This run uses the ASAP7 PDK with modified .lib files. The gates' delay, capacitance and power values were changed, so the results differ from those of the original ASAP7. The other PDK files (.lef, .gds, wire RC) are unchanged.

<file path="src/rtl/detranslater_pkg.sv">
// Shared constants for the detranslater: FSM states, FIFO entry layout and
// header beat field positions.
package detranslater_pkg;

  localparam logic [1:0] HDR_MARKER = 2'b10;

  typedef enum logic {
    S_HEAD = 1'b0,
    S_BODY = 1'b1
  } state_t;

  // Entry is {selector, selector3, in_1, in_2, in_3}, MSB first.
  function automatic int unsigned entry_width(input int unsigned idw, input int unsigned dw);
    return 2 + 2 * idw + dw;
  endfunction

  function automatic int unsigned ofs_in2(input int unsigned dw);
    return dw;
  endfunction

  function automatic int unsigned ofs_in1(input int unsigned idw, input int unsigned dw);
    return dw + idw;
  endfunction

  function automatic int unsigned ofs_sel3(input int unsigned idw, input int unsigned dw);
    return dw + 2 * idw;
  endfunction

  function automatic int unsigned ofs_sel(input int unsigned idw, input int unsigned dw);
    return dw + 2 * idw + 1;
  endfunction

  localparam int unsigned ENTRY_W = 48;

  localparam int unsigned HDR_MARKER_LSB = 30;
  localparam int unsigned HDR_FLAG_BIT   = 29;
  localparam int unsigned HDR_A_LSB      = 16;
  localparam int unsigned HDR_B_LSB      = 8;

endpackage

</file>
<file path="src/rtl/detranslater_fifo.sv">
// Synchronous FIFO with asynchronous active-low clear and occupancy count.
module detranslater_fifo #(
  parameter int unsigned DEPTH = 4,
  parameter int unsigned W     = 48
) (
  input  logic                       clk,
  input  logic                       rst_n,
  input  logic                       push,
  input  logic                       pop,
  input  logic [W-1:0]               wdata,
  output logic [W-1:0]               rdata,
  output logic                       full,
  output logic                       empty,
  output logic [$clog2(DEPTH):0]     count
);

  localparam int unsigned AW = $clog2(DEPTH);

  logic [W-1:0]  mem [DEPTH];
  logic [AW-1:0] wr_ptr;
  logic [AW-1:0] rd_ptr;

  assign rdata = mem[rd_ptr];
  assign full  = (count == (AW+1)'(DEPTH));
  assign empty = (count == '0);

  always_ff @(posedge clk) begin
    if (push) mem[wr_ptr] <= wdata;
  end

  // Pointers wrap naturally because DEPTH is a power of two.
  always_ff @(posedge clk or negedge rst_n) begin
    if (!rst_n) begin
      wr_ptr <= '0;
      rd_ptr <= '0;
      count  <= '0;
    end else begin
      if (push) wr_ptr <= wr_ptr + 1'b1;
      if (pop)  rd_ptr <= rd_ptr + 1'b1;
      if (push && !pop)      count <= count + 1'b1;
      else if (pop && !push) count <= count - 1'b1;
    end
  end

endmodule

</file>
<file path="src/rtl/detranslater.sv">
// Re-serializes buffered translated transactions into optional header beat
// plus data beat on a 32-bit valid/ready stream.
module detranslater
  import detranslater_pkg::*;
#(
  parameter int unsigned DEPTH = 4,
  parameter int unsigned IDW   = 7,
  parameter int unsigned DW    = 32
) (
  input  logic           clk,
  input  logic           ENB,
  input  logic           in_valid,
  output logic           in_ready,
  input  logic [IDW-1:0] in_1,
  input  logic [IDW-1:0] in_2,
  input  logic [DW-1:0]  in_3,
  input  logic           selector,
  input  logic           selector3,
  output logic           out_valid,
  input  logic           out_ready,
  output logic [DW-1:0]  out_data,
  output logic           out_sop,
  output logic           out_eop,
  output logic           fifo_full,
  output logic           fifo_empty,
  output logic [15:0]    pkt_cnt
);

  localparam int unsigned EW = entry_width(IDW, DW);

  state_t                    state;
  logic   [EW-1:0]           head;
  logic   [EW-1:0]           entry;
  logic   [$clog2(DEPTH):0]  count;
  logic                      push;
  logic                      pop;
  logic                      accept;
  logic                      head_sel;
  logic                      head_sel3;
  logic   [IDW-1:0]          head_a;
  logic   [IDW-1:0]          head_b;
  logic   [DW-1:0]           head_payload;
  logic   [DW-1:0]           hdr_beat;
  logic   [DW-1:0]           data_beat;

  assign entry    = {selector, selector3, in_1, in_2, in_3};
  assign in_ready = !fifo_full;
  assign push     = in_valid && in_ready;

  assign head_sel     = head[ofs_sel(IDW, DW)];
  assign head_sel3    = head[ofs_sel3(IDW, DW)];
  assign head_a       = head[ofs_in1(IDW, DW) +: IDW];
  assign head_b       = head[ofs_in2(DW) +: IDW];
  assign head_payload = head[DW-1:0];

  assign out_valid = !fifo_empty;
  assign accept    = out_valid && out_ready;
  assign pop       = accept && (state == S_BODY || !head_sel);

  detranslater_fifo #(
    .DEPTH (DEPTH),
    .W     (EW)
  ) u_fifo (
    .clk   (clk),
    .rst_n (ENB),
    .push  (push),
    .pop   (pop),
    .wdata (entry),
    .rdata (head),
    .full  (fifo_full),
    .empty (fifo_empty),
    .count (count)
  );

  always_comb begin
    hdr_beat = '0;
    hdr_beat[HDR_MARKER_LSB +: 2] = HDR_MARKER;
    hdr_beat[HDR_FLAG_BIT]        = head_sel3;
    hdr_beat[HDR_A_LSB +: IDW]    = head_a;
    hdr_beat[HDR_B_LSB +: IDW]    = head_b;
  end

  always_comb begin
    data_beat = head_payload;
    if (head_sel3) begin
      for (int unsigned i = 0; i < DW / 8; i++) begin
        data_beat[8*i +: 8] = head_payload[DW - 8*(i+1) +: 8];
      end
    end
  end

  // Beat fields are zero whenever the FIFO is empty; otherwise they are a pure
  // function of the head entry and state, so they hold under backpressure.
  always_comb begin
    out_data = '0;
    out_sop  = 1'b0;
    out_eop  = 1'b0;
    if (out_valid) begin
      if (state == S_HEAD && head_sel) begin
        out_data = hdr_beat;
        out_sop  = 1'b1;
      end else begin
        out_data = data_beat;
        out_sop  = (state == S_HEAD);
        out_eop  = 1'b1;
      end
    end
  end

  always_ff @(posedge clk or negedge ENB) begin
    if (!ENB) begin
      state   <= S_HEAD;
      pkt_cnt <= '0;
    end else begin
      if (accept) begin
        case (state)
          S_HEAD:  if (head_sel) state <= S_BODY;
          S_BODY:  state <= S_HEAD;
          default: state <= S_HEAD;
        endcase
      end
      if (pop) pkt_cnt <= pkt_cnt + 16'd1;
    end
  end

endmodule

</file>
<file path="config.mk">
export PLATFORM = asap7
export DESIGN_NAME = detranslater
export DESIGN_NICKNAME = d
export VERILOG_FILES = /design/src/rtl/detranslater_pkg.sv /design/src/rtl/detranslater_fifo.sv /design/src/rtl/detranslater.sv
export SDC_FILE = /design/constraint.sdc
export NUM_CORES = 1
export LEC_CHECK = 0
export ABC_CLOCK_PERIOD_IN_PS = 690
export BUFFER_PORTS_ARGS = -buffer_cell BUFx2_ASAP7_75t_R
export CORE_ASPECT_RATIO = 1.2
export CORE_UTILIZATION = 60
export CORNER = TC
export CTS_CLUSTER_DIAMETER = 8
export DETAILED_ROUTE_END_ITERATION = 7
export PLACE_DENSITY = 0.93
export SLEW_MARGIN = 30
export SYNTH_ARGS = -nofsm -noshare
export SYNTH_HDL_FRONTEND = slang
export SYNTH_SLANG_ARGS = --single-unit
export TC_NLDM_LIB_FILES = /design/modified/asap7sc7p5t_AO_RVT_TT_nldm_211120.lib /design/modified/asap7sc7p5t_INVBUF_RVT_TT_nldm_220122.lib /design/modified/asap7sc7p5t_OA_RVT_TT_nldm_211120.lib /design/modified/asap7sc7p5t_SIMPLE_RVT_TT_nldm_211120.lib /design/modified/asap7sc7p5t_SEQ_RVT_TT_nldm_220123.lib
</file>
<file path="constraint.sdc">
# times in ps, capacitances in fF
create_clock -name clk -period 690 [get_ports clk]
set_clock_uncertainty 10 [all_clocks]
set_input_delay 138 -clock clk [delete_from_list [all_inputs] [get_ports clk]]
set_output_delay 138 -clock clk [all_outputs]
set_load 1 [all_outputs]
</file>
<file path="asap7_excerpts/config.mk">
# Excerpt of asap7/config.mk
# The design's config.mk overrides what is set with ?=.
export DONT_USE_CELLS          = *x1p*_ASAP7* *xp*_ASAP7*
export DONT_USE_CELLS          += SDF* ICG*
export IO_PLACER_H             ?= M4
export IO_PLACER_V             ?= M5
export PLACE_DENSITY ?= 0.60
export MIN_ROUTING_LAYER       ?= M2
export MIN_CLK_ROUTING_LAYER   ?= M4
export MAX_ROUTING_LAYER       ?= M7
</file>
<file path="asap7_excerpts/tech.lef">
# Excerpt of asap7/lef/asap7_tech_1x_201209.lef
LAYER M2
  TYPE ROUTING ;
  DIRECTION HORIZONTAL ;
  WIDTH 0.018 ;
  PITCH 0.045 0.036 ;
END M2
LAYER M3
  TYPE ROUTING ;
  DIRECTION VERTICAL ;
  PITCH 0.036 ;
  WIDTH 0.018 ;
END M3
LAYER M4
  TYPE ROUTING ;
  DIRECTION HORIZONTAL ;
  PITCH 0.048 ;
  WIDTH 0.024 ;
END M4
LAYER M5
  TYPE ROUTING ;
  DIRECTION VERTICAL ;
  PITCH 0.048 ;
  WIDTH 0.024 ;
END M5
LAYER M6
  TYPE ROUTING ;
  DIRECTION HORIZONTAL ;
  PITCH 0.064 ;
  WIDTH 0.032 ;
END M6
LAYER M7
  TYPE ROUTING ;
  DIRECTION VERTICAL ;
  PITCH 0.064 ;
  WIDTH 0.032 ;
  TYPE ROUTING ;
  DIRECTION VERTICAL ;
END M7
# Excerpt of asap7/lef/asap7sc7p5t_28_R_1x_220121a.lef
SITE asap7sc7p5t
  CLASS CORE ;
  SIZE 0.054 BY 0.270 ;
END asap7sc7p5t
</file>
<file path="asap7_excerpts/setRC.tcl">
# Excerpt of asap7/setRC.tcl
# kohm/um and fF/um, for estimates until the routed wires are extracted.
set_layer_rc -layer M2 -resistance 4.62311E-02 -capacitance 1.84542E-01
set_layer_rc -layer M3 -resistance 3.63251E-02 -capacitance 1.53955E-01
set_layer_rc -layer M4 -resistance 2.03083E-02 -capacitance 1.89434E-01
set_layer_rc -layer M5 -resistance 1.93005E-02 -capacitance 1.71593E-01
set_layer_rc -layer M6 -resistance 1.18619E-02 -capacitance 1.76146E-01
set_layer_rc -layer M7 -resistance 1.25311E-02 -capacitance 1.47030E-01
set_wire_rc -signal -resistance 3.23151E-02 -capacitance 1.73323E-01
set_wire_rc -clock -resistance 5.13971E-02 -capacitance 1.44549E-01
</file>
<file path="asap7_excerpts/modified/cells.lib">
/* modified .lib: these are not the original PDK's values */
/* Excerpt of the modified library that the flow read. Cells: for some kinds of gate, the type with
   the most instances after synthesis of run 1. Some cells of the worst setup path after layout of
   run 1 are included. Some of that path's arcs have their delay table, with only the index points
   near the path's slews and loads. Where several tables fit an arc's edges, the slowest sets its
   delay; tables that set no delay on this path are left out. The other tables are samples, cut to
   their first index points. Units and nominal conditions, the same in each file, are given once.
   Other cells, attributes and tables are omitted. */
/* /design/modified/asap7sc7p5t_AO_RVT_TT_nldm_211120.lib (modified) */
library (asap7sc7p5t_AO_RVT_TT_nldm_211120) {
  delay_model : table_lookup;
  capacitive_load_unit (1,ff);
  leakage_power_unit : "1pW";
  time_unit : "1ps";
  voltage_unit : "1V";
  nom_voltage : 0.7;
  lu_table_template (delay_template_7x7_x1) {
    variable_1 : input_net_transition;
    variable_2 : total_output_net_capacitance;
  }
  power_lut_template (power_template_7x7_x1) {
    variable_1 : input_transition_time;
    variable_2 : total_output_net_capacitance;
  }
  cell (AO21x1_ASAP7_75t_R) {
    area : 0.08748;
    leakage_power () {
      value : 124.973;
    }
    pin (Y) {
      direction : output;
      function : "(A1 * A2) + (B)";
      timing () {
        related_pin : "A1";
        timing_sense : positive_unate;
        timing_type : combinational;
        cell_rise (delay_template_7x7_x1) {
          index_1 ("5, 10");
          index_2 ("0.72, 1.44, 2.88");
          values ( \
            "24.233, 28.9894, 37.6321", \
            "25.8432, 30.5973, 39.2321" \
          );
        }
      }
      internal_power () {
        related_pin : "B";
        when : "(!A1 * !A2)";
        rise_power (power_template_7x7_x1) {
          index_1 ("5, 10, 20");
          index_2 ("0.72, 1.44, 2.88");
          values ( \
            "0.119265, 0.124049, 0.127965", \
            "0.114356, 0.11887, 0.12293", \
            "0.109546, 0.11335, 0.118474" \
          );
        }
      }
    }
    pin (A1) {
      direction : input;
      capacitance : 0.550465;
      rise_capacitance : 0.550465;
      fall_capacitance : 0.542004;
    }
    pin (A2) {
      direction : input;
      capacitance : 0.56432;
      rise_capacitance : 0.56432;
      fall_capacitance : 0.563914;
    }
    pin (B) {
      direction : input;
      capacitance : 0.56503;
      rise_capacitance : 0.558865;
      fall_capacitance : 0.56503;
    }
  }
}
/* /design/modified/asap7sc7p5t_INVBUF_RVT_TT_nldm_220122.lib (modified) */
library (asap7sc7p5t_INVBUF_RVT_TT_nldm_211120) {
  lu_table_template (delay_template_7x7_x1) {
    variable_1 : input_net_transition;
    variable_2 : total_output_net_capacitance;
  }
  cell (BUFx2_ASAP7_75t_R) {
    area : 0.0729;
    leakage_power () {
      value : 229.196;
    }
    pin (Y) {
      direction : output;
      function : "A";
    }
    pin (A) {
      direction : input;
      capacitance : 0.769362;
      rise_capacitance : 0.769362;
      fall_capacitance : 0.769291;
    }
  }
  cell (BUFx3_ASAP7_75t_R) {
    area : 0.08748;
    pin (Y) {
      direction : output;
      function : "A";
      timing () {
        related_pin : "A";
        timing_sense : positive_unate;
        timing_type : combinational;
        cell_fall (delay_template_7x7_x1) {
          index_1 ("20, 40, 80");
          index_2 ("1.44, 2.88");
          values ( \
            "23.5641, 25.9329", \
            "30.2046, 32.6966", \
            "39.3781, 42.0591" \
          );
        }
      }
    }
    pin (A) {
      direction : input;
      capacitance : 0.90661;
      rise_capacitance : 0.90661;
      fall_capacitance : 0.906575;
    }
  }
  cell (INVx1_ASAP7_75t_R) {
    area : 0.04374;
    leakage_power () {
      value : 69.0644;
    }
    pin (Y) {
      direction : output;
      function : "!A";
      timing () {
        related_pin : "A";
        timing_sense : negative_unate;
        timing_type : combinational;
        cell_rise (delay_template_7x7_x1) {
          index_1 ("5, 10, 20");
          index_2 ("0.72, 1.44, 2.88");
          values ( \
            "10.8442, 15.4508, 24.4535", \
            "13.658, 18.237, 27.1813", \
            "18.2013, 23.9717, 33.2284" \
          );
        }
      }
    }
    pin (A) {
      direction : input;
      capacitance : 0.663323;
      rise_capacitance : 0.663323;
      fall_capacitance : 0.663022;
    }
  }
}
/* /design/modified/asap7sc7p5t_OA_RVT_TT_nldm_211120.lib (modified) */
library (asap7sc7p5t_OA_RVT_TT_nldm_211120) {
  lu_table_template (delay_template_7x7_x1) {
    variable_1 : input_net_transition;
    variable_2 : total_output_net_capacitance;
  }
  cell (OA211x2_ASAP7_75t_R) {
    area : 0.11664;
    leakage_power () {
      value : 250.345;
    }
    pin (Y) {
      direction : output;
      function : "(A1 * B * C) + (A2 * B * C)";
      timing () {
        related_pin : "B";
        timing_sense : positive_unate;
        timing_type : combinational;
        when : "(A1 * A2 * C)";
        cell_fall (delay_template_7x7_x1) {
          index_1 ("10, 20, 40");
          index_2 ("1.44, 2.88");
          values ( \
            "52.3063, 58.0469", \
            "56.9928, 62.7058", \
            "67.7735, 73.4109" \
          );
        }
      }
    }
    pin (A1) {
      direction : input;
      capacitance : 0.639401;
      rise_capacitance : 0.632891;
      fall_capacitance : 0.639401;
    }
    pin (A2) {
      direction : input;
      capacitance : 0.677149;
      rise_capacitance : 0.676813;
      fall_capacitance : 0.677149;
    }
    pin (B) {
      direction : input;
      capacitance : 0.515894;
      rise_capacitance : 0.515894;
      fall_capacitance : 0.507689;
    }
    pin (C) {
      direction : input;
      capacitance : 0.529835;
      rise_capacitance : 0.529835;
      fall_capacitance : 0.518571;
    }
  }
}
/* /design/modified/asap7sc7p5t_SIMPLE_RVT_TT_nldm_211120.lib (modified) */
library (asap7sc7p5t_SIMPLE_RVT_TT_nldm_211120) {
  lu_table_template (delay_template_7x7_x1) {
    variable_1 : input_net_transition;
    variable_2 : total_output_net_capacitance;
  }
  power_lut_template (power_template_7x7_x1) {
    variable_1 : input_transition_time;
    variable_2 : total_output_net_capacitance;
  }
  cell (AND4x1_ASAP7_75t_R) {
    area : 0.10206;
    leakage_power () {
      value : 93.0491;
    }
    pin (Y) {
      direction : output;
      function : "(A * B * C * D)";
      timing () {
        related_pin : "A";
        timing_sense : positive_unate;
        timing_type : combinational;
        cell_rise (delay_template_7x7_x1) {
          index_1 ("5, 10, 20");
          index_2 ("0.72, 1.44");
          values ( \
            "42.0018, 48.5805", \
            "43.802, 50.437", \
            "47.9695, 54.5413" \
          );
        }
      }
    }
    pin (A) {
      direction : input;
      capacitance : 0.618405;
      rise_capacitance : 0.617202;
      fall_capacitance : 0.618405;
    }
    pin (B) {
      direction : input;
      capacitance : 0.574622;
      rise_capacitance : 0.574622;
      fall_capacitance : 0.562816;
    }
    pin (C) {
      direction : input;
      capacitance : 0.571276;
      rise_capacitance : 0.571276;
      fall_capacitance : 0.557534;
    }
    pin (D) {
      direction : input;
      capacitance : 0.59049;
      rise_capacitance : 0.59049;
      fall_capacitance : 0.576994;
    }
  }
  cell (NAND2x1_ASAP7_75t_R) {
    area : 0.08748;
    leakage_power () {
      value : 83.0243;
    }
    pin (Y) {
      direction : output;
      function : "(!A) + (!B)";
      timing () {
        related_pin : "A";
        timing_sense : negative_unate;
        timing_type : combinational;
        cell_fall (delay_template_7x7_x1) {
          index_1 ("40, 80, 160");
          index_2 ("0.72, 1.44, 2.88");
          values ( \
            "15.6024, 19.2447, 25.3784", \
            "19.2165, 24.2052, 32.0549", \
            "22.5308, 29.6032, 40.6157" \
          );
        }
      }
    }
    pin (A) {
      direction : input;
      capacitance : 1.109;
      rise_capacitance : 1.109;
      fall_capacitance : 1.06845;
    }
    pin (B) {
      direction : input;
      capacitance : 1.10917;
      rise_capacitance : 1.1075;
      fall_capacitance : 1.10917;
    }
  }
  cell (NOR2x1_ASAP7_75t_R) {
    area : 0.08748;
    leakage_power () {
      value : 83.7041;
    }
    pin (Y) {
      direction : output;
      function : "(!A * !B)";
      timing () {
        related_pin : "A";
        timing_sense : negative_unate;
        timing_type : combinational;
        cell_rise (delay_template_7x7_x1) {
          index_1 ("5, 10, 20");
          index_2 ("0.72, 1.44, 2.88");
          values ( \
            "14.529, 18.9211, 27.5735", \
            "16.8828, 21.3095, 30.007", \
            "20.62, 25.5458, 34.2899" \
          );
        }
      }
      internal_power () {
        related_pin : "B";
        rise_power (power_template_7x7_x1) {
          index_1 ("5, 10, 20");
          index_2 ("0.72, 1.44");
          values ( \
            "0.223519, 0.2279", \
            "0.216433, 0.223173", \
            "0.211567, 0.215159" \
          );
        }
      }
    }
    pin (A) {
      direction : input;
      capacitance : 1.36185;
      rise_capacitance : 1.31069;
      fall_capacitance : 1.36185;
    }
    pin (B) {
      direction : input;
      capacitance : 1.38336;
      rise_capacitance : 1.38336;
      fall_capacitance : 1.38001;
    }
  }
  cell (OR2x2_ASAP7_75t_R) {
    area : 0.08748;
    leakage_power () {
      value : 142.677;
    }
    pin (Y) {
      direction : output;
      function : "(A) + (B)";
    }
    pin (A) {
      direction : input;
      capacitance : 0.648598;
      rise_capacitance : 0.634186;
      fall_capacitance : 0.648598;
    }
    pin (B) {
      direction : input;
      capacitance : 0.666578;
      rise_capacitance : 0.666578;
      fall_capacitance : 0.665036;
    }
  }
  cell (OR4x1_ASAP7_75t_R) {
    area : 0.10206;
    pin (Y) {
      direction : output;
      function : "(A) + (B) + (C) + (D)";
      timing () {
        related_pin : "C";
        timing_sense : positive_unate;
        timing_type : combinational;
        cell_fall (delay_template_7x7_x1) {
          index_1 ("10, 20, 40");
          index_2 ("0.72, 1.44");
          values ( \
            "44.4265, 49.3114", \
            "46.8524, 51.7555", \
            "51.4824, 56.3698" \
          );
        }
      }
    }
    pin (A) {
      direction : input;
      capacitance : 0.763104;
      rise_capacitance : 0.763104;
      fall_capacitance : 0.758397;
    }
    pin (B) {
      direction : input;
      capacitance : 0.706374;
      rise_capacitance : 0.692575;
      fall_capacitance : 0.706374;
    }
    pin (C) {
      direction : input;
      capacitance : 0.701155;
      rise_capacitance : 0.687397;
      fall_capacitance : 0.701155;
    }
    pin (D) {
      direction : input;
      capacitance : 0.726057;
      rise_capacitance : 0.710134;
      fall_capacitance : 0.726057;
    }
  }
  cell (TIEHIx1_ASAP7_75t_R) {
    area : 0.04374;
    leakage_power () {
      value : 1.2188;
    }
    pin (H) {
      direction : output;
      function : "1";
    }
  }
  cell (XNOR2x2_ASAP7_75t_R) {
    area : 0.16038;
    leakage_power () {
      value : 470.709;
    }
    pin (Y) {
      direction : output;
      function : "(A * B) + (!A * !B)";
      timing () {
        related_pin : "A";
        timing_sense : positive_unate;
        timing_type : combinational;
        when : "B";
        cell_rise (delay_template_7x7_x1) {
          index_1 ("5, 10");
          index_2 ("1.44, 2.88");
          values ( \
            "22.5675, 26.3761", \
            "23.7574, 27.5655" \
          );
        }
      }
    }
    pin (A) {
      direction : input;
      capacitance : 1.20609;
      rise_capacitance : 1.20081;
      fall_capacitance : 1.20609;
    }
    pin (B) {
      direction : input;
      capacitance : 1.16603;
      rise_capacitance : 1.16603;
      fall_capacitance : 1.03635;
    }
  }
}
/* /design/modified/asap7sc7p5t_SEQ_RVT_TT_nldm_220123.lib (modified) */
library (asap7sc7p5t_SEQ_RVT_TT_nldm_220123) {
  lu_table_template (delay_template_7x7) {
    variable_1 : input_net_transition;
    variable_2 : total_output_net_capacitance;
  }
  power_lut_template (passive_power_template_7x1) {
    variable_1 : input_transition_time;
  }
  cell (DFFASRHQNx1_ASAP7_75t_R) {
    area : 0.37908;
    pin (QN) {
      direction : output;
      function : "IQN";
      timing () {
        related_pin : "CLK";
        timing_sense : non_unate;
        timing_type : rising_edge;
        cell_rise (delay_template_7x7) {
          index_1 ("20, 40, 80");
          index_2 ("1.44, 2.88, 5.76");
          values ( \
            "68.3408, 77.8042, 93.4587", \
            "74.516, 83.9915, 99.6504", \
            "83.2877, 92.7633, 108.422" \
          );
        }
      }
    }
    pin (CLK) {
      direction : input;
      capacitance : 0.638801;
      rise_capacitance : 0.638801;
      fall_capacitance : 0.636312;
    }
    pin (D) {
      direction : input;
      capacitance : 0.775117;
      rise_capacitance : 0.775117;
      fall_capacitance : 0.771082;
    }
    pin (RESETN) {
      direction : input;
      capacitance : 1.02091;
      rise_capacitance : 1.02091;
      fall_capacitance : 1.01751;
    }
    pin (SETN) {
      direction : input;
      capacitance : 1.48964;
      rise_capacitance : 1.48659;
      fall_capacitance : 1.48964;
    }
    ff (IQN,IQNN) {
      clear : "!SETN";
      clocked_on : "CLK";
      next_state : "!D";
      preset : "!RESETN";
    }
  }
  cell (DFFHQNx1_ASAP7_75t_R) {
    area : 0.2916;
    leakage_power () {
      value : 436.5;
    }
    pin (QN) {
      direction : output;
      function : "IQN";
    }
    pin (CLK) {
      direction : input;
      capacitance : 0.655136;
      rise_capacitance : 0.654764;
      fall_capacitance : 0.655136;
      internal_power () {
        when : "(!D * !QN)";
        fall_power (passive_power_template_7x1) {
          index_1 ("5, 10, 20");
          values ( \
            "0.4935, 0.490548, 0.485475" \
          );
        }
      }
    }
    pin (D) {
      direction : input;
      capacitance : 0.771174;
      rise_capacitance : 0.771174;
      fall_capacitance : 0.766874;
    }
    ff (IQN,IQNN) {
      clocked_on : "CLK";
      next_state : "!D";
    }
  }
}
</file>
The following results are with the modified .lib, not the original.
Use of the excerpt's cells after synthesis of run 1
{ "synth_cells_by_type": {"columns": ["cell_type", "count", "area_um2"], "rows": [
  ["AO21x1", 215, 18.808],
  ["DFFHQNx1", 192, 55.987],
  ["NOR2x1", 148, 12.947],
  ["OA211x2", 108, 12.597],
  ["INVx1", 105, 4.593],
  ["BUFx2", 85, 6.196],
  ["NAND2x1", 83, 7.261],
  ["AND4x1", 49, 5.001],
  ["OR2x2", 35, 3.062],
  ["DFFASRHQNx1", 24, 9.098],
  ["XNOR2x2", 19, 3.047],
  ["OR4x1", 19, 1.939],
  ["BUFx3", 8, 0.700],
  ["TIEHIx1", 1, 0.044],
  ["other types (18)", 99, 12.233],
  ["total", 1190, 153.513]
]} }

Slew, load and delay along the final worst setup path of run 1
Extracted parasitics: loads include the wires, and delays are computed at the effective capacitance, not at the whole load.
{ "layout_launch": {"kind": "register -> output", "launch_clock_arrival_ps": 113.8} }
{ "layout_arcs": {"columns": ["cell_type", "arc", "edges", "wire_delay_in_ps", "in_slew_ps", "load_cap_fF", "arc_delay_ps"], "rows": [
  ["DFFASRHQNx1", "CLK to QN", "rise to rise", 0.0, 23.3, 1.81, 71.7],
  ["BUFx6f", "A to Y", "rise to rise", 0.1, 33.2, 11.97, 31.7],
  ["BUFx6f", "A to Y", "rise to rise", 0.6, 24.7, 6.12, 25.0],
  ["BUFx16f", "A to Y", "rise to rise", 0.5, 14.9, 44.65, 25.0],
  ["NAND2x1", "A to Y", "rise to fall", 23.6, 82.4, 0.72, 19.3],
  ["OA211x2", "B to Y", "fall to fall", 0.1, 19.3, 2.43, 60.5],
  ["OR4x1", "C to Y", "fall to fall", 0.3, 27.1, 1.17, 51.5],
  ["OA31x2", "B1 to Y", "fall to fall", 0.2, 20.8, 1.62, 46.4],
  ["OA211x2", "A2 to Y", "fall to fall", 0.3, 20.0, 1.39, 50.6],
  ["BUFx3", "A to Y", "fall to fall", 0.2, 22.2, 1.13, 23.8]
]} }
{ "layout_path_end": {"t_arrival_ps": 545.2, "required_time_ps": 542.0, "setup_slack_ps": -3.2} }

The following results are with the modified .lib, not the original.
==> summary.md, run 1 <==
| Metric | Value |
|---|---|
| Max-cap violations | `0` |
| CTS buffer count | `22` |
| Register-to-register setup slack | `roughly 96 ps` |
| Static leakage | `between 200 and 250 nW` |
| Layout cell share with drive strength beyond 1 | `0.303` |
| Setup violators final | `12` |
| Max VDD drop | `~6.0 mV` |
| GRT Total Usage | `0.120` |
| Worst-margin pin slew | `278 ps` |
| DRC viols | `0` |
| Final core occ | `0.682` |
| Area post-placement | `about 160 um2` |
| Flop pwr share | `0.288` |
| Per-cell routed wire length | `roughly 2.4 um` |
| Crit. End Element | `output pin` |
| Critical path class | `register to output pin` |
| Number of core rows | `64` |
| Die ar. | `324 um2` |
| DIE WIDTH | `between 15 and 20 um` |
| Wirelength, routed | `between 3 and 4 mm` |
| Core area | `251 um2` |
| Top delay family on crit path | `compound AO/OA/AOI/OAI gates` |
| Crit path DAT | `545 ps` |
| Synth Instances | `1190` |
| Register area | `65.1 um2` |
| Port bufs | `between 100 and 150` |
| Post-synthesis sequential area ratio | `0.424` |
| Fin area | `about 170 um2` |
| Reg-to-reg critical path startpoint | `u_fifo.count[0]$_DFFE_PN0P_` |
| Fin. Hold Viols | `0` |
| M4 routed WL | `between 500 and 600 um` |
| Cell Chain, Critical Path | `BUFx6f -> BUFx6f -> BUFx16f -> NAND2x1 -> OA211x2 -> OR4x1 -> OA31x2 -> OA211x2 -> BUFx3` |
| H-tree depth | `1` |
| Vias in the first global route | `10200` |
| Slew headroom | `0.133` |
| CP peak stage delay | `72 ps` |
| Area occupied by multi-input gates | `~76 um2` |
| Clock power share | `0.103` |
| CP required | `542 ps` |
| Synth area leader | `DFFHQNx1` |
| Final Max Tran Viols | `0` |
| Clock slew at reported path FFs | `23 ps` |
| Clock Path Buffers | `3` |
| Root Buffer | `BUFx4` |
| Fin crit period | `slightly below 700 ps` |
| Area Growth Syn to Fin | `11.6%` |
| Worst slack, placed | `34.2 ps` |
| WP buf/inv | `4` |
| Cell Area, Synth | `154 um2` |
| Unrepaired setup endpoints after global routing | `yes` |
| IO Count | `106` |
| Vias/cell | `7.95` |
| First-pass GRT wire length | `5.16 mm` |
| Post-route setup slack | `-3.18 ps` |
| Run status | `complete, but fails checks` |
| Routed via count | `around 12000` |
| Tightest Hold Check Type | `primary input to async pin` |
| GR Overflow Total | `0` |
| WL M3 | `1.78 mm` |
| CP startpoint kind | `register` |
| Fmax | `1.44 GHz` |
| Gp weighted congestion | `roughly 0.57` |
| CTS sink count | `approximately 220` |
| Iter 0 DRT Violations | `between 300 and 400` |
| # fillers | `~1100` |
| Share of the synthesized area in the top cell type | `0.365` |
| P_int | `0.00152 W` |
| CP max stage cell | `DFFASRHQNx1` |
| Die Ht | `roughly 20 um` |
| P_sw | `about 0.0011 W` |
| Syn. warnings | `1` |
| Top cells by area, synth | `DFFHQNx1, AO21x1, NOR2x1` |
| CTS tree | `done` |
| Net count reported at finish | `1355` |
| Clock latency at the later pin of the worst-skew pair | `roughly 110 ps` |
| Tcrit/Tclk final | `1.00` |
| Diode count | `0` |
| PwrDens | `15400 mW/mm2` |
| Dpl hpwl | `between 2 and 2.5 mm` |
| Worst-case reg-to-reg path depth | `6` |
| Flops & latches, synth | `216` |
| Wl on M2 | `around 1.1 mm` |
| Sw frac | `0.426` |
| Synth cell types | `32` |
| Final antenna-violating net count | `0` |
| Final hold slack | `32.9 ps` |
| Worst reg2reg endpoint | `u_fifo.mem[2][25]$_DFFE_PP_` |
| Pin count of the biggest net entering global routing | `85` |
| Gate power share | `0.609` |
| Violated checks | `setup timing` |
| Top fanout value on the critical path | `42` |
| TritonRoute pass-1 iters | `4` |
| Synthesized area per cell | `0.129 um2` |
| Initial Util | `0.612` |
==> layout by cell type (no fill, tap or decap), types with 10 or more instances in the layout <==
cell type    count
DFFHQNx1       192
INVx1          106
OA31x2          14
BUFx2           83
XNOR2x2         19
BUFx3           57
NOR2x1         148
OR3x1           26
DFFASRHQNx1     24
AND4x1          49
TIEHIx1         24
OAI21x1         19
OA211x2        108
OR4x1           19
BUFx6f          10
BUFx8           21
NAND2x1         80
AO21x1         215
OR2x2           34
==> sequential cells by signal, indices dropped and copies added, names as in the netlist <==
name	flops
u_fifo.count	3
u_fifo.mem	192
u_fifo.wr_ptr	2
pkt_cnt	16
u_fifo.rd_ptr	2
state	1
==> worst max-delay path by stage <==
stage	startpoint	endpoint	cells past startpoint
detailed placement	u_fifo.rd_ptr[0]$_DFFE_PN0P_	out_data[23]	7
global route	u_fifo.rd_ptr[1]$_DFFE_PN0P_	out_data[5]	8
finish	u_fifo.rd_ptr[0]$_DFFE_PN0P_	out_data[19]	9
CTS	u_fifo.rd_ptr[0]$_DFFE_PN0P_	out_data[11]	8
floorplan	u_fifo.rd_ptr[0]$_DFFE_PN0P_	out_data[29]	6
global placement	u_fifo.rd_ptr[0]$_DFFE_PN0P_	out_data[15]	7
==> synthesized netlist by cell type <==
cell,instances
AND2x2,6
AND3x1,8
AND4x1,49
AO211x2,2
AO21x1,215
AO32x1,1
AOI211x1,1
AOI21x1,2
AOI221x1,1
BUFx2,85
BUFx3,8
BUFx4f,2
BUFx6f,2
DFFASRHQNx1,24
DFFHQNx1,192
INVx1,105
INVx2,1
INVx8,1
NAND2x1,83
NAND3x1,2
NOR2x1,148
NOR2x2,1
OA211x2,108
OA21x2,7
OA31x2,14
OAI21x1,19
OR2x2,35
OR3x1,26
OR4x1,19
OR5x1,3
TIEHIx1,1
XNOR2x2,19
==> cell families after synthesis <==
group | count (synthesis) | share of synthesized area
and+or+nand+nor | 380 | 0.225
DFF | 216 | 0.424
AOI/OAI and AO/OA | 370 | 0.251
buffers and inverters | 204 | 0.0796
other | 1 | 0.000285
xor gates and xnor gates | 19 | 0.0198
==> routing by layer <==
metal	global-route usage	part of all wire
M2	0.282	0.31
M3	0.246	0.50
M4	0.0278	0.16
M5	0.0253	0.030
M6	0	0
M7	0	0
==> through the flow <==
step	cells	setup TNS [ps]	power (W)
final	1447	-18.3	0.00264
after global routing	1447	-222	0.00271
after CTS	1425	-7.10	0.00252
after detailed placement	1379	0	0.00224
after global placement	1377	0	0.00222
after floorplan	1213	0	0.00201
==> what timing repair did <==
action                     CTS  global route
setup buffers                6            15
pin swaps                    7            37
cloned                       0             6
resized for setup           18            58
setup endpoints to repair   33            32
hold buffers                 0             0
==> power groups by stage <==
stage                     Combinational, W  Sequential [W]  Clock (W)
final                              0.00161        0.000760   0.000271
after global routing               0.00166        0.000770   0.000281
after CTS                          0.00150        0.000756   0.000268
after detailed placement           0.00147        0.000772          0
after global placement             0.00145        0.000767          0
after floorplan                    0.00126        0.000758          0
==> area by class of cell <==
| type | count | area share |
|---|---|---|
| clock buffer | 25 | 0.0233 |
| clock inverter | 15 | 0.00673 |
| inverter | 107 | 0.0286 |
| multi-input combinational | 769 | 0.446 |
| sequential | 216 | 0.380 |
| tap | 128 | 0.0218 |
| tie | 24 | 0.00613 |
| timing repair buffer | 161 | 0.0862 |
| timing repair inverter | 2 | 0.000936 |
Power figures use the tool's default switching activity.
==> run 2, diff against run 1 <==
- MAX_ROUTING_LAYER: default -> M5
The following results are with the modified .lib, not the original.
==> summary.md, run 2 (synthesis gave the netlist of run 1 again) <==
| Metric | Value |
|---|---|
| Run status | `complete, but fails checks (unchanged)` |
| Violated checks | `setup timing (unchanged)` |
| Largest registers | `u_fifo.mem (192), pkt_cnt (16), u_fifo.count (3) (unchanged)` |
| Crit. End Element | `output pin (unchanged)` |
| Vias/cell | `7.92 (was 7.95)` |
| Largest Register | `u_fifo.mem (unchanged)` |
| Net count reported at finish | `1350 (was 1355)` |
| Area occupied by multi-input gates | `76.4 um2 (about the same)` |
| Die ar. | `324 um2 (unchanged)` |
| Fmax | `1.43 GHz (was 1.44 GHz)` |
| Most frequent cells in the layout | `AO21x1, DFFHQNx1, NOR2x1 (unchanged)` |
| Core area | `251 um2 (unchanged)` |
| Max-cap violations | `0 (unchanged)` |
| Worst path most repeated cell | `BUFx3` |
| GR Overflow Total | `0 (unchanged)` |
| Crit path DAT | `550 ps (was 545 ps)` |
| CP peak stage delay | `81 ps (was 72 ps)` |
| Dpl hpwl | `2.17 mm (about the same)` |
| WL M3 | `1.77 mm (was 1.78 mm)` |
| Clock slew at reported path FFs | `23 ps (about the same)` |
| GRT Total Usage | `0.159 (was 0.120)` |
| H-tree depth | `1 (unchanged)` |
| Diode count | `0 (unchanged)` |
| Tcrit/Tclk final | `1.01 (was 1.00)` |
| TritonRoute pass-1 iters | `4 (unchanged)` |
| Slew headroom | `0.372 (was 0.133)` |
| Unrepaired setup endpoints after global routing | `yes (unchanged)` |
| Tightest Hold Check Type | `primary input to async pin (unchanged)` |
| Iter 0 DRT Violations | `391 (was 382)` |
| Setup TNS | `-27.9 ps (was -18.3 ps)` |
| Fin crit period | `698 ps (was 693 ps)` |
| CP required | `542 ps (about the same)` |
| Worst-margin pin slew | `201 ps (was 278 ps)` |
| Commonest non-fill, non-tap cell in the layout | `AO21x1 (unchanged)` |
| M4 routed WL | `555 um (was 562 um)` |
| Clock latency at the later pin of the worst-skew pair | `113 ps (was 114 ps)` |
| CTS tree | `done (unchanged)` |
| Pin count of the biggest net entering global routing | `85 (unchanged)` |
| Max VDD drop | `5.87 mV (was 5.96 mV)` |
| CTS buffer count | `21 (was 22)` |
| First-pass GRT wire length | `5.25 mm (was 5.16 mm)` |
| # fillers | `1083 (was 1067)` |
| Register area | `65.1 um2 (unchanged)` |
| Clock Path Buffers | `3 (unchanged)` |
| CP startpoint kind | `register (unchanged)` |
| Number of core rows | `64 (unchanged)` |
| Initial Util | `0.612 (unchanged)` |
| Critical path class | `register to output pin (unchanged)` |
| Area Growth Syn to Fin | `11.2% (was 11.6%)` |
| Root Buffer | `BUFx4 (unchanged)` |
| Gp weighted congestion | `0.641 (was 0.568)` |
| Layout cell share with drive strength beyond 1 | `0.295 (was 0.303)` |
| DIE WIDTH | `16.6 um (unchanged)` |
| Wirelength, routed | `3.54 mm (about the same)` |
| Fin. Hold Viols | `0 (unchanged)` |
| Vias in the first global route | `10200 (about the same)` |
| CP max stage cell | `DFFASRHQNx1 (unchanged)` |
| Post-route setup slack | `-8.28 ps (was -3.18 ps)` |
| Static leakage | `208 nW (about the same)` |
| Final Power | `0.00262 W (was 0.00264 W)` |
| Wl on M2 | `1.11 mm (was 1.09 mm)` |
| Routed via count | `11400 (was 11500)` |
| DRC viols | `0 (unchanged)` |
| Final Max Tran Viols | `0 (unchanged)` |
| CTS sink count | `216 (unchanged)` |
| Final antenna-violating net count | `0 (unchanged)` |
| Per-cell routed wire length | `2.46 um (was 2.44 um)` |
| Port bufs | `105 (unchanged)` |
| Top fanout value on the critical path | `8 (was 42)` |
| Max reg flops | `192 (unchanged)` |
| PwrDens | `15400 mW/mm2 (about the same)` |
| Setup violators final | `7 (was 12)` |
| IO Count | `106 (unchanged)` |
| Die Ht | `19.5 um (unchanged)` |
| Cell Chain, Critical Path | `BUFx3 -> BUFx6f -> AND2x4 -> AOI211x1 -> BUFx3 -> AOI21x1 -> BUFx5 -> OR3x1 -> OA211x2 -> BUFx3 (was BUFx6f -> BUFx6f -> BUFx16f -> NAND2x1 -> OA211x2 -> OR4x1 -> OA31x2 -> OA211x2 -> BUFx3)` |
## run 2: cell count changes in the layout (fill, tap and decap cells not counted), sizes merged
cell     change
BUF          -5
CKINVDC      -1
INV          -2
## run 2: area by class of cell
class	count	share of cell area
repair inverters	2	0.000940
multi-input cells	769	0.448
tie cells	24	0.00615
flip-flops and latches	216	0.381
inverters	107	0.0286
clock buffers	24	0.0220
clock inverters	12	0.00359
well taps	128	0.0219
repair buffers	157	0.0874
## run 2: layer usage
| metal | track usage | up-vias | part of all wire |
|---|---|---|---|
| M1 | - | 4248 | - |
| M2 | 0.285 | 5918 | 0.31 |
| M3 | 0.254 | 1089 | 0.50 |
| M4 | 0.0327 | 137 | 0.16 |
| M5 | 0.0217 | 0 | 0.029 |
| M6 | - | 0 | 0 |
| M7 | - | - | 0 |
## run 2: worst paths after layout
| kind | startpoint | to | slack, ps | cells past startpoint |
|---|---|---|---|---|
| worst max-delay path | u_fifo.rd_ptr[0]$_DFFE_PN0P_ | out_data[8] | -8 | 10 |
| worst min-delay path | ENB | pkt_cnt[7]$_DFFE_PN0P_ | 36 | 1 |
| worst max register to register | u_fifo.count[0]$_DFFE_PN0P_ | u_fifo.mem[2][33]$_DFFE_PP_ | 118 | 7 |
| worst min register to register | u_fifo.mem[3][2]$_DFFE_PP_ | u_fifo.mem[3][2]$_DFFE_PP_ | 80 | 2 |
| max in group asynchronous | ENB | u_fifo.wr_ptr[1]$_DFFE_PN0P_ | 596 | 1 |
| min in group clk | in_3[23] | u_fifo.mem[2][23]$_DFFE_PP_ | 50 | 2 |
## run 2: report_power, final
part	switching, W	internal (W)
logic	0.000798	0.000819
clock network	0.000158	0.0000919
registers	0.000160	0.000598
total	0.00112	0.00151
## run 2: critical path: cells and delay by family, from the launching register on
kind	cells	cell delay, ps
buffers and inverters	5	155
AOI/OAI and AO/OA	3	121
DFF	1	81
and+or+nand+nor	2	74
## run 2: stage by stage
stage,cell area [um2],setup slack (ps),instances,hold slack [ps],util
after floorplan,155,111,1213,78.2,-
after global placement,161,42.9,1373,80.0,0.641
after detailed placement,161,29.1,1373,80.3,0.641
after CTS,168,-3.79,1426,36.4,0.668
after global routing,171,-10.7,1439,34.6,0.680
final,171,-8.28,1439,36.4,0.680
## run 2: what timing repair did
action / in CTS / in global routing
pin swaps: 6 / 13
gates cloned: 4 / 4
setup endpoints to repair: 33 / 32
setup buffers: 13 / 7
hold buffers: 0 / 0
resized for setup: 38 / 31
==> run 3, diff against run 2 <==
- CORE_ASPECT_RATIO: 1.2 -> 1.25
The following results are with the modified .lib, not the original.
==> summary.md, run 3 (synthesis gave the netlist of run 1 again) <==
| Metric | Value |
|---|---|
| Crit. End Element | `output pin (unchanged)` |
| Diode count | `0 (unchanged)` |
| Pin count of the biggest net entering global routing | `97 (was 85)` |
| Largest Register | `u_fifo.mem (unchanged)` |
| Post-route setup slack | `-3.51 ps (was -8.28 ps)` |
| Clock latency at the later pin of the worst-skew pair | `109 ps (was 113 ps)` |
| Gp weighted congestion | `0.647 (was 0.641)` |
| Fin. Hold Viols | `0 (unchanged)` |
| Final antenna-violating net count | `0 (unchanged)` |
| H-tree depth | `1 (unchanged)` |
| CP startpoint kind | `register (unchanged)` |
| CTS sink count | `216 (unchanged)` |
| Per-cell routed wire length | `2.34 um (was 2.46 um)` |
| Unrepaired setup endpoints after global routing | `yes (unchanged)` |
| GRT Total Usage | `0.156 (was 0.159)` |
| Wirelength, routed | `3.33 mm (was 3.54 mm)` |
| Tcrit/Tclk final | `1.01 (about the same)` |
| Commonest non-fill, non-tap cell in the layout | `AO21x1 (unchanged)` |
| Setup TNS | `-6.19 ps (was -27.9 ps)` |
| First-pass GRT wire length | `5.11 mm (was 5.25 mm)` |
| Run status | `complete, but fails checks (unchanged)` |
| Static leakage | `204 nW (was 208 nW)` |
| Reg-to-reg critical path startpoint | `u_fifo.count[0]$_DFFE_PN0P_ (unchanged)` |
| Clock Path Buffers | `3 (unchanged)` |
| Setup crit end | `out_data[22] (was out_data[8])` |
| Final Power | `0.00256 W (was 0.00262 W)` |
| Die Ht | `19.9 um (was 19.5 um)` |
| Largest registers | `u_fifo.mem (192), pkt_cnt (16), u_fifo.count (3) (unchanged)` |
| DIE WIDTH | `16.3 um (was 16.6 um)` |
| CTS buffer count | `21 (unchanged)` |
| PwrDens | `15200 mW/mm2 (was 15400 mW/mm2)` |
| Worst-margin pin slew | `185 ps (was 201 ps)` |
| Dpl hpwl | `2.10 mm (was 2.17 mm)` |
| Routed via count | `11000 (was 11400)` |
| Slew headroom | `0.423 (was 0.372)` |
| GR Overflow Total | `0 (unchanged)` |
| Core area | `250 um2 (was 251 um2)` |
| CP required | `542 ps (about the same)` |
| TritonRoute pass-1 iters | `4 (unchanged)` |
| Setup violators final | `3 (was 7)` |
| Crit path DAT | `546 ps (was 550 ps)` |
| Iter 0 DRT Violations | `219 (was 391)` |
| Max-cap violations | `0 (unchanged)` |
| Tightest Hold Check Type | `primary input to async pin (unchanged)` |
| Final Max Tran Viols | `0 (unchanged)` |
| Port bufs | `105 (unchanged)` |
| Violated checks | `setup timing (unchanged)` |
| IO Count | `106 (unchanged)` |
| Top fanout value on the critical path | `44 (was 8)` |
| Hold buffers post-CTS | `0 (unchanged)` |
| Vias in the first global route | `9987 (was 10200)` |
| Number of core rows | `65 (was 64)` |
| Worst Setup SP | `u_fifo.rd_ptr[0]$_DFFE_PN0P_ (unchanged)` |
| Worst slack, placed | `43.0 ps (was 29.1 ps)` |
| Worst-case reg-to-reg path depth | `6 (was 7)` |
| Max VDD drop | `6.06 mV (was 5.87 mV)` |
| Critical path class | `register to output pin (unchanged)` |
| Worst reg2reg endpoint | `u_fifo.mem[2][37]$_DFFE_PP_ (was u_fifo.mem[2][33]$_DFFE_PP_)` |
| Die ar. | `324 um2 (about the same)` |
| Register-to-register setup slack | `186 ps (was 118 ps)` |
| Root Buffer | `BUFx4 (unchanged)` |
| Fin crit period | `694 ps (was 698 ps)` |
| Net count reported at finish | `1334 (was 1350)` |
| Clock slew at reported path FFs | `22 ps (was 23 ps)` |
| Max reg flops | `192 (unchanged)` |
| CTS tree | `done (unchanged)` |
| Fmax | `1.44 GHz (was 1.43 GHz)` |
| Vias/cell | `7.77 (was 7.92)` |
| Area Growth Syn to Fin | `9.90% (was 11.2%)` |
| Most frequent cells in the layout | `AO21x1, DFFHQNx1, NOR2x1 (unchanged)` |
| Initial Util | `0.614 (was 0.612)` |
| Layout cell share with drive strength beyond 1 | `0.289 (was 0.295)` |
| DRC viols | `0 (unchanged)` |
-- run 3: changes by cell type in the layout (fill, tap and decap cells not counted), sizes merged --
cell  change
BUF      -15
INV       -6
-- run 3: critical path: stages, from the launching register on --
cell and delay, ps:
DFFASRHQNx1 93, BUFx6f 38, BUFx16f 29, NAND2x1 18
OA211x2 61, OR4x1 51, OA31x2 45, OA211x2 48
BUFx2 25
-- run 3: final cells by class --
class	count	area, um2
Clock buffer	24	3.75
Clock inverter	7	0.408
Fill cell	1140	81.5
Inverter	107	4.88
Multi-Input combinational cell	769	76.4
Sequential cell	216	65.1
Tap cell	130	3.79
Tie cell	24	1.05
Timing Repair Buffer	142	13.3
Timing Repair inverter	1	0.0875
-- run 3: worst min-delay path by stage --
stage | from | to | slack, ps | cells past startpoint
floorplan | u_fifo.mem[3][0]$_DFFE_PP_ | u_fifo.mem[3][0]$_DFFE_PP_ | 78 | 2
global placement | u_fifo.mem[3][0]$_DFFE_PP_ | u_fifo.mem[3][0]$_DFFE_PP_ | 80 | 2
detailed placement | u_fifo.mem[3][11]$_DFFE_PP_ | u_fifo.mem[3][11]$_DFFE_PP_ | 80 | 2
CTS | ENB | pkt_cnt[8]$_DFFE_PN0P_ | 39 | 1
global route | ENB | pkt_cnt[3]$_DFFE_PN0P_ | 37 | 1
finish | ENB | pkt_cnt[4]$_DFFE_PN0P_ | 39 | 1
-- run 3: layer usage --
layer	vias up	wire, um	GRT usage
M7	-	0	-
M6	0	0	-
M5	0	91	0.0203
M4	85	532	0.0401
M3	849	1620	0.254
M2	5894	1080	0.269
M1	4211	-	-
-- run 3: what timing repair did --
| item | CTS | global route |
|---|---|---|
| cloned | 0 | 4 |
| pin swaps | 4 | 14 |
| setup buffers | 1 | 10 |
| setup endpoints to repair | 32 | 31 |
| resized for setup | 16 | 43 |
-- run 3: per-stage QoR --
stage | std cells | hold WS [ps] | util | cell area [um2]
2_1_floorplan | 1213 | 78.2 | - | 155
3_3_place_gp | 1372 | 80.1 | 0.646 | 162
3_5_place_dp | 1372 | 80.1 | 0.646 | 162
4_1_cts | 1404 | 38.7 | 0.665 | 166
5_1_grt | 1420 | 36.9 | 0.674 | 169
6_report | 1420 | 39.2 | 0.674 | 169
-- run 3: report_power, final --
part	switching [W]	internal, W
Combinational	0.000761	0.000795
Clock	0.000155	0.0000905
Sequential	0.000160	0.000598
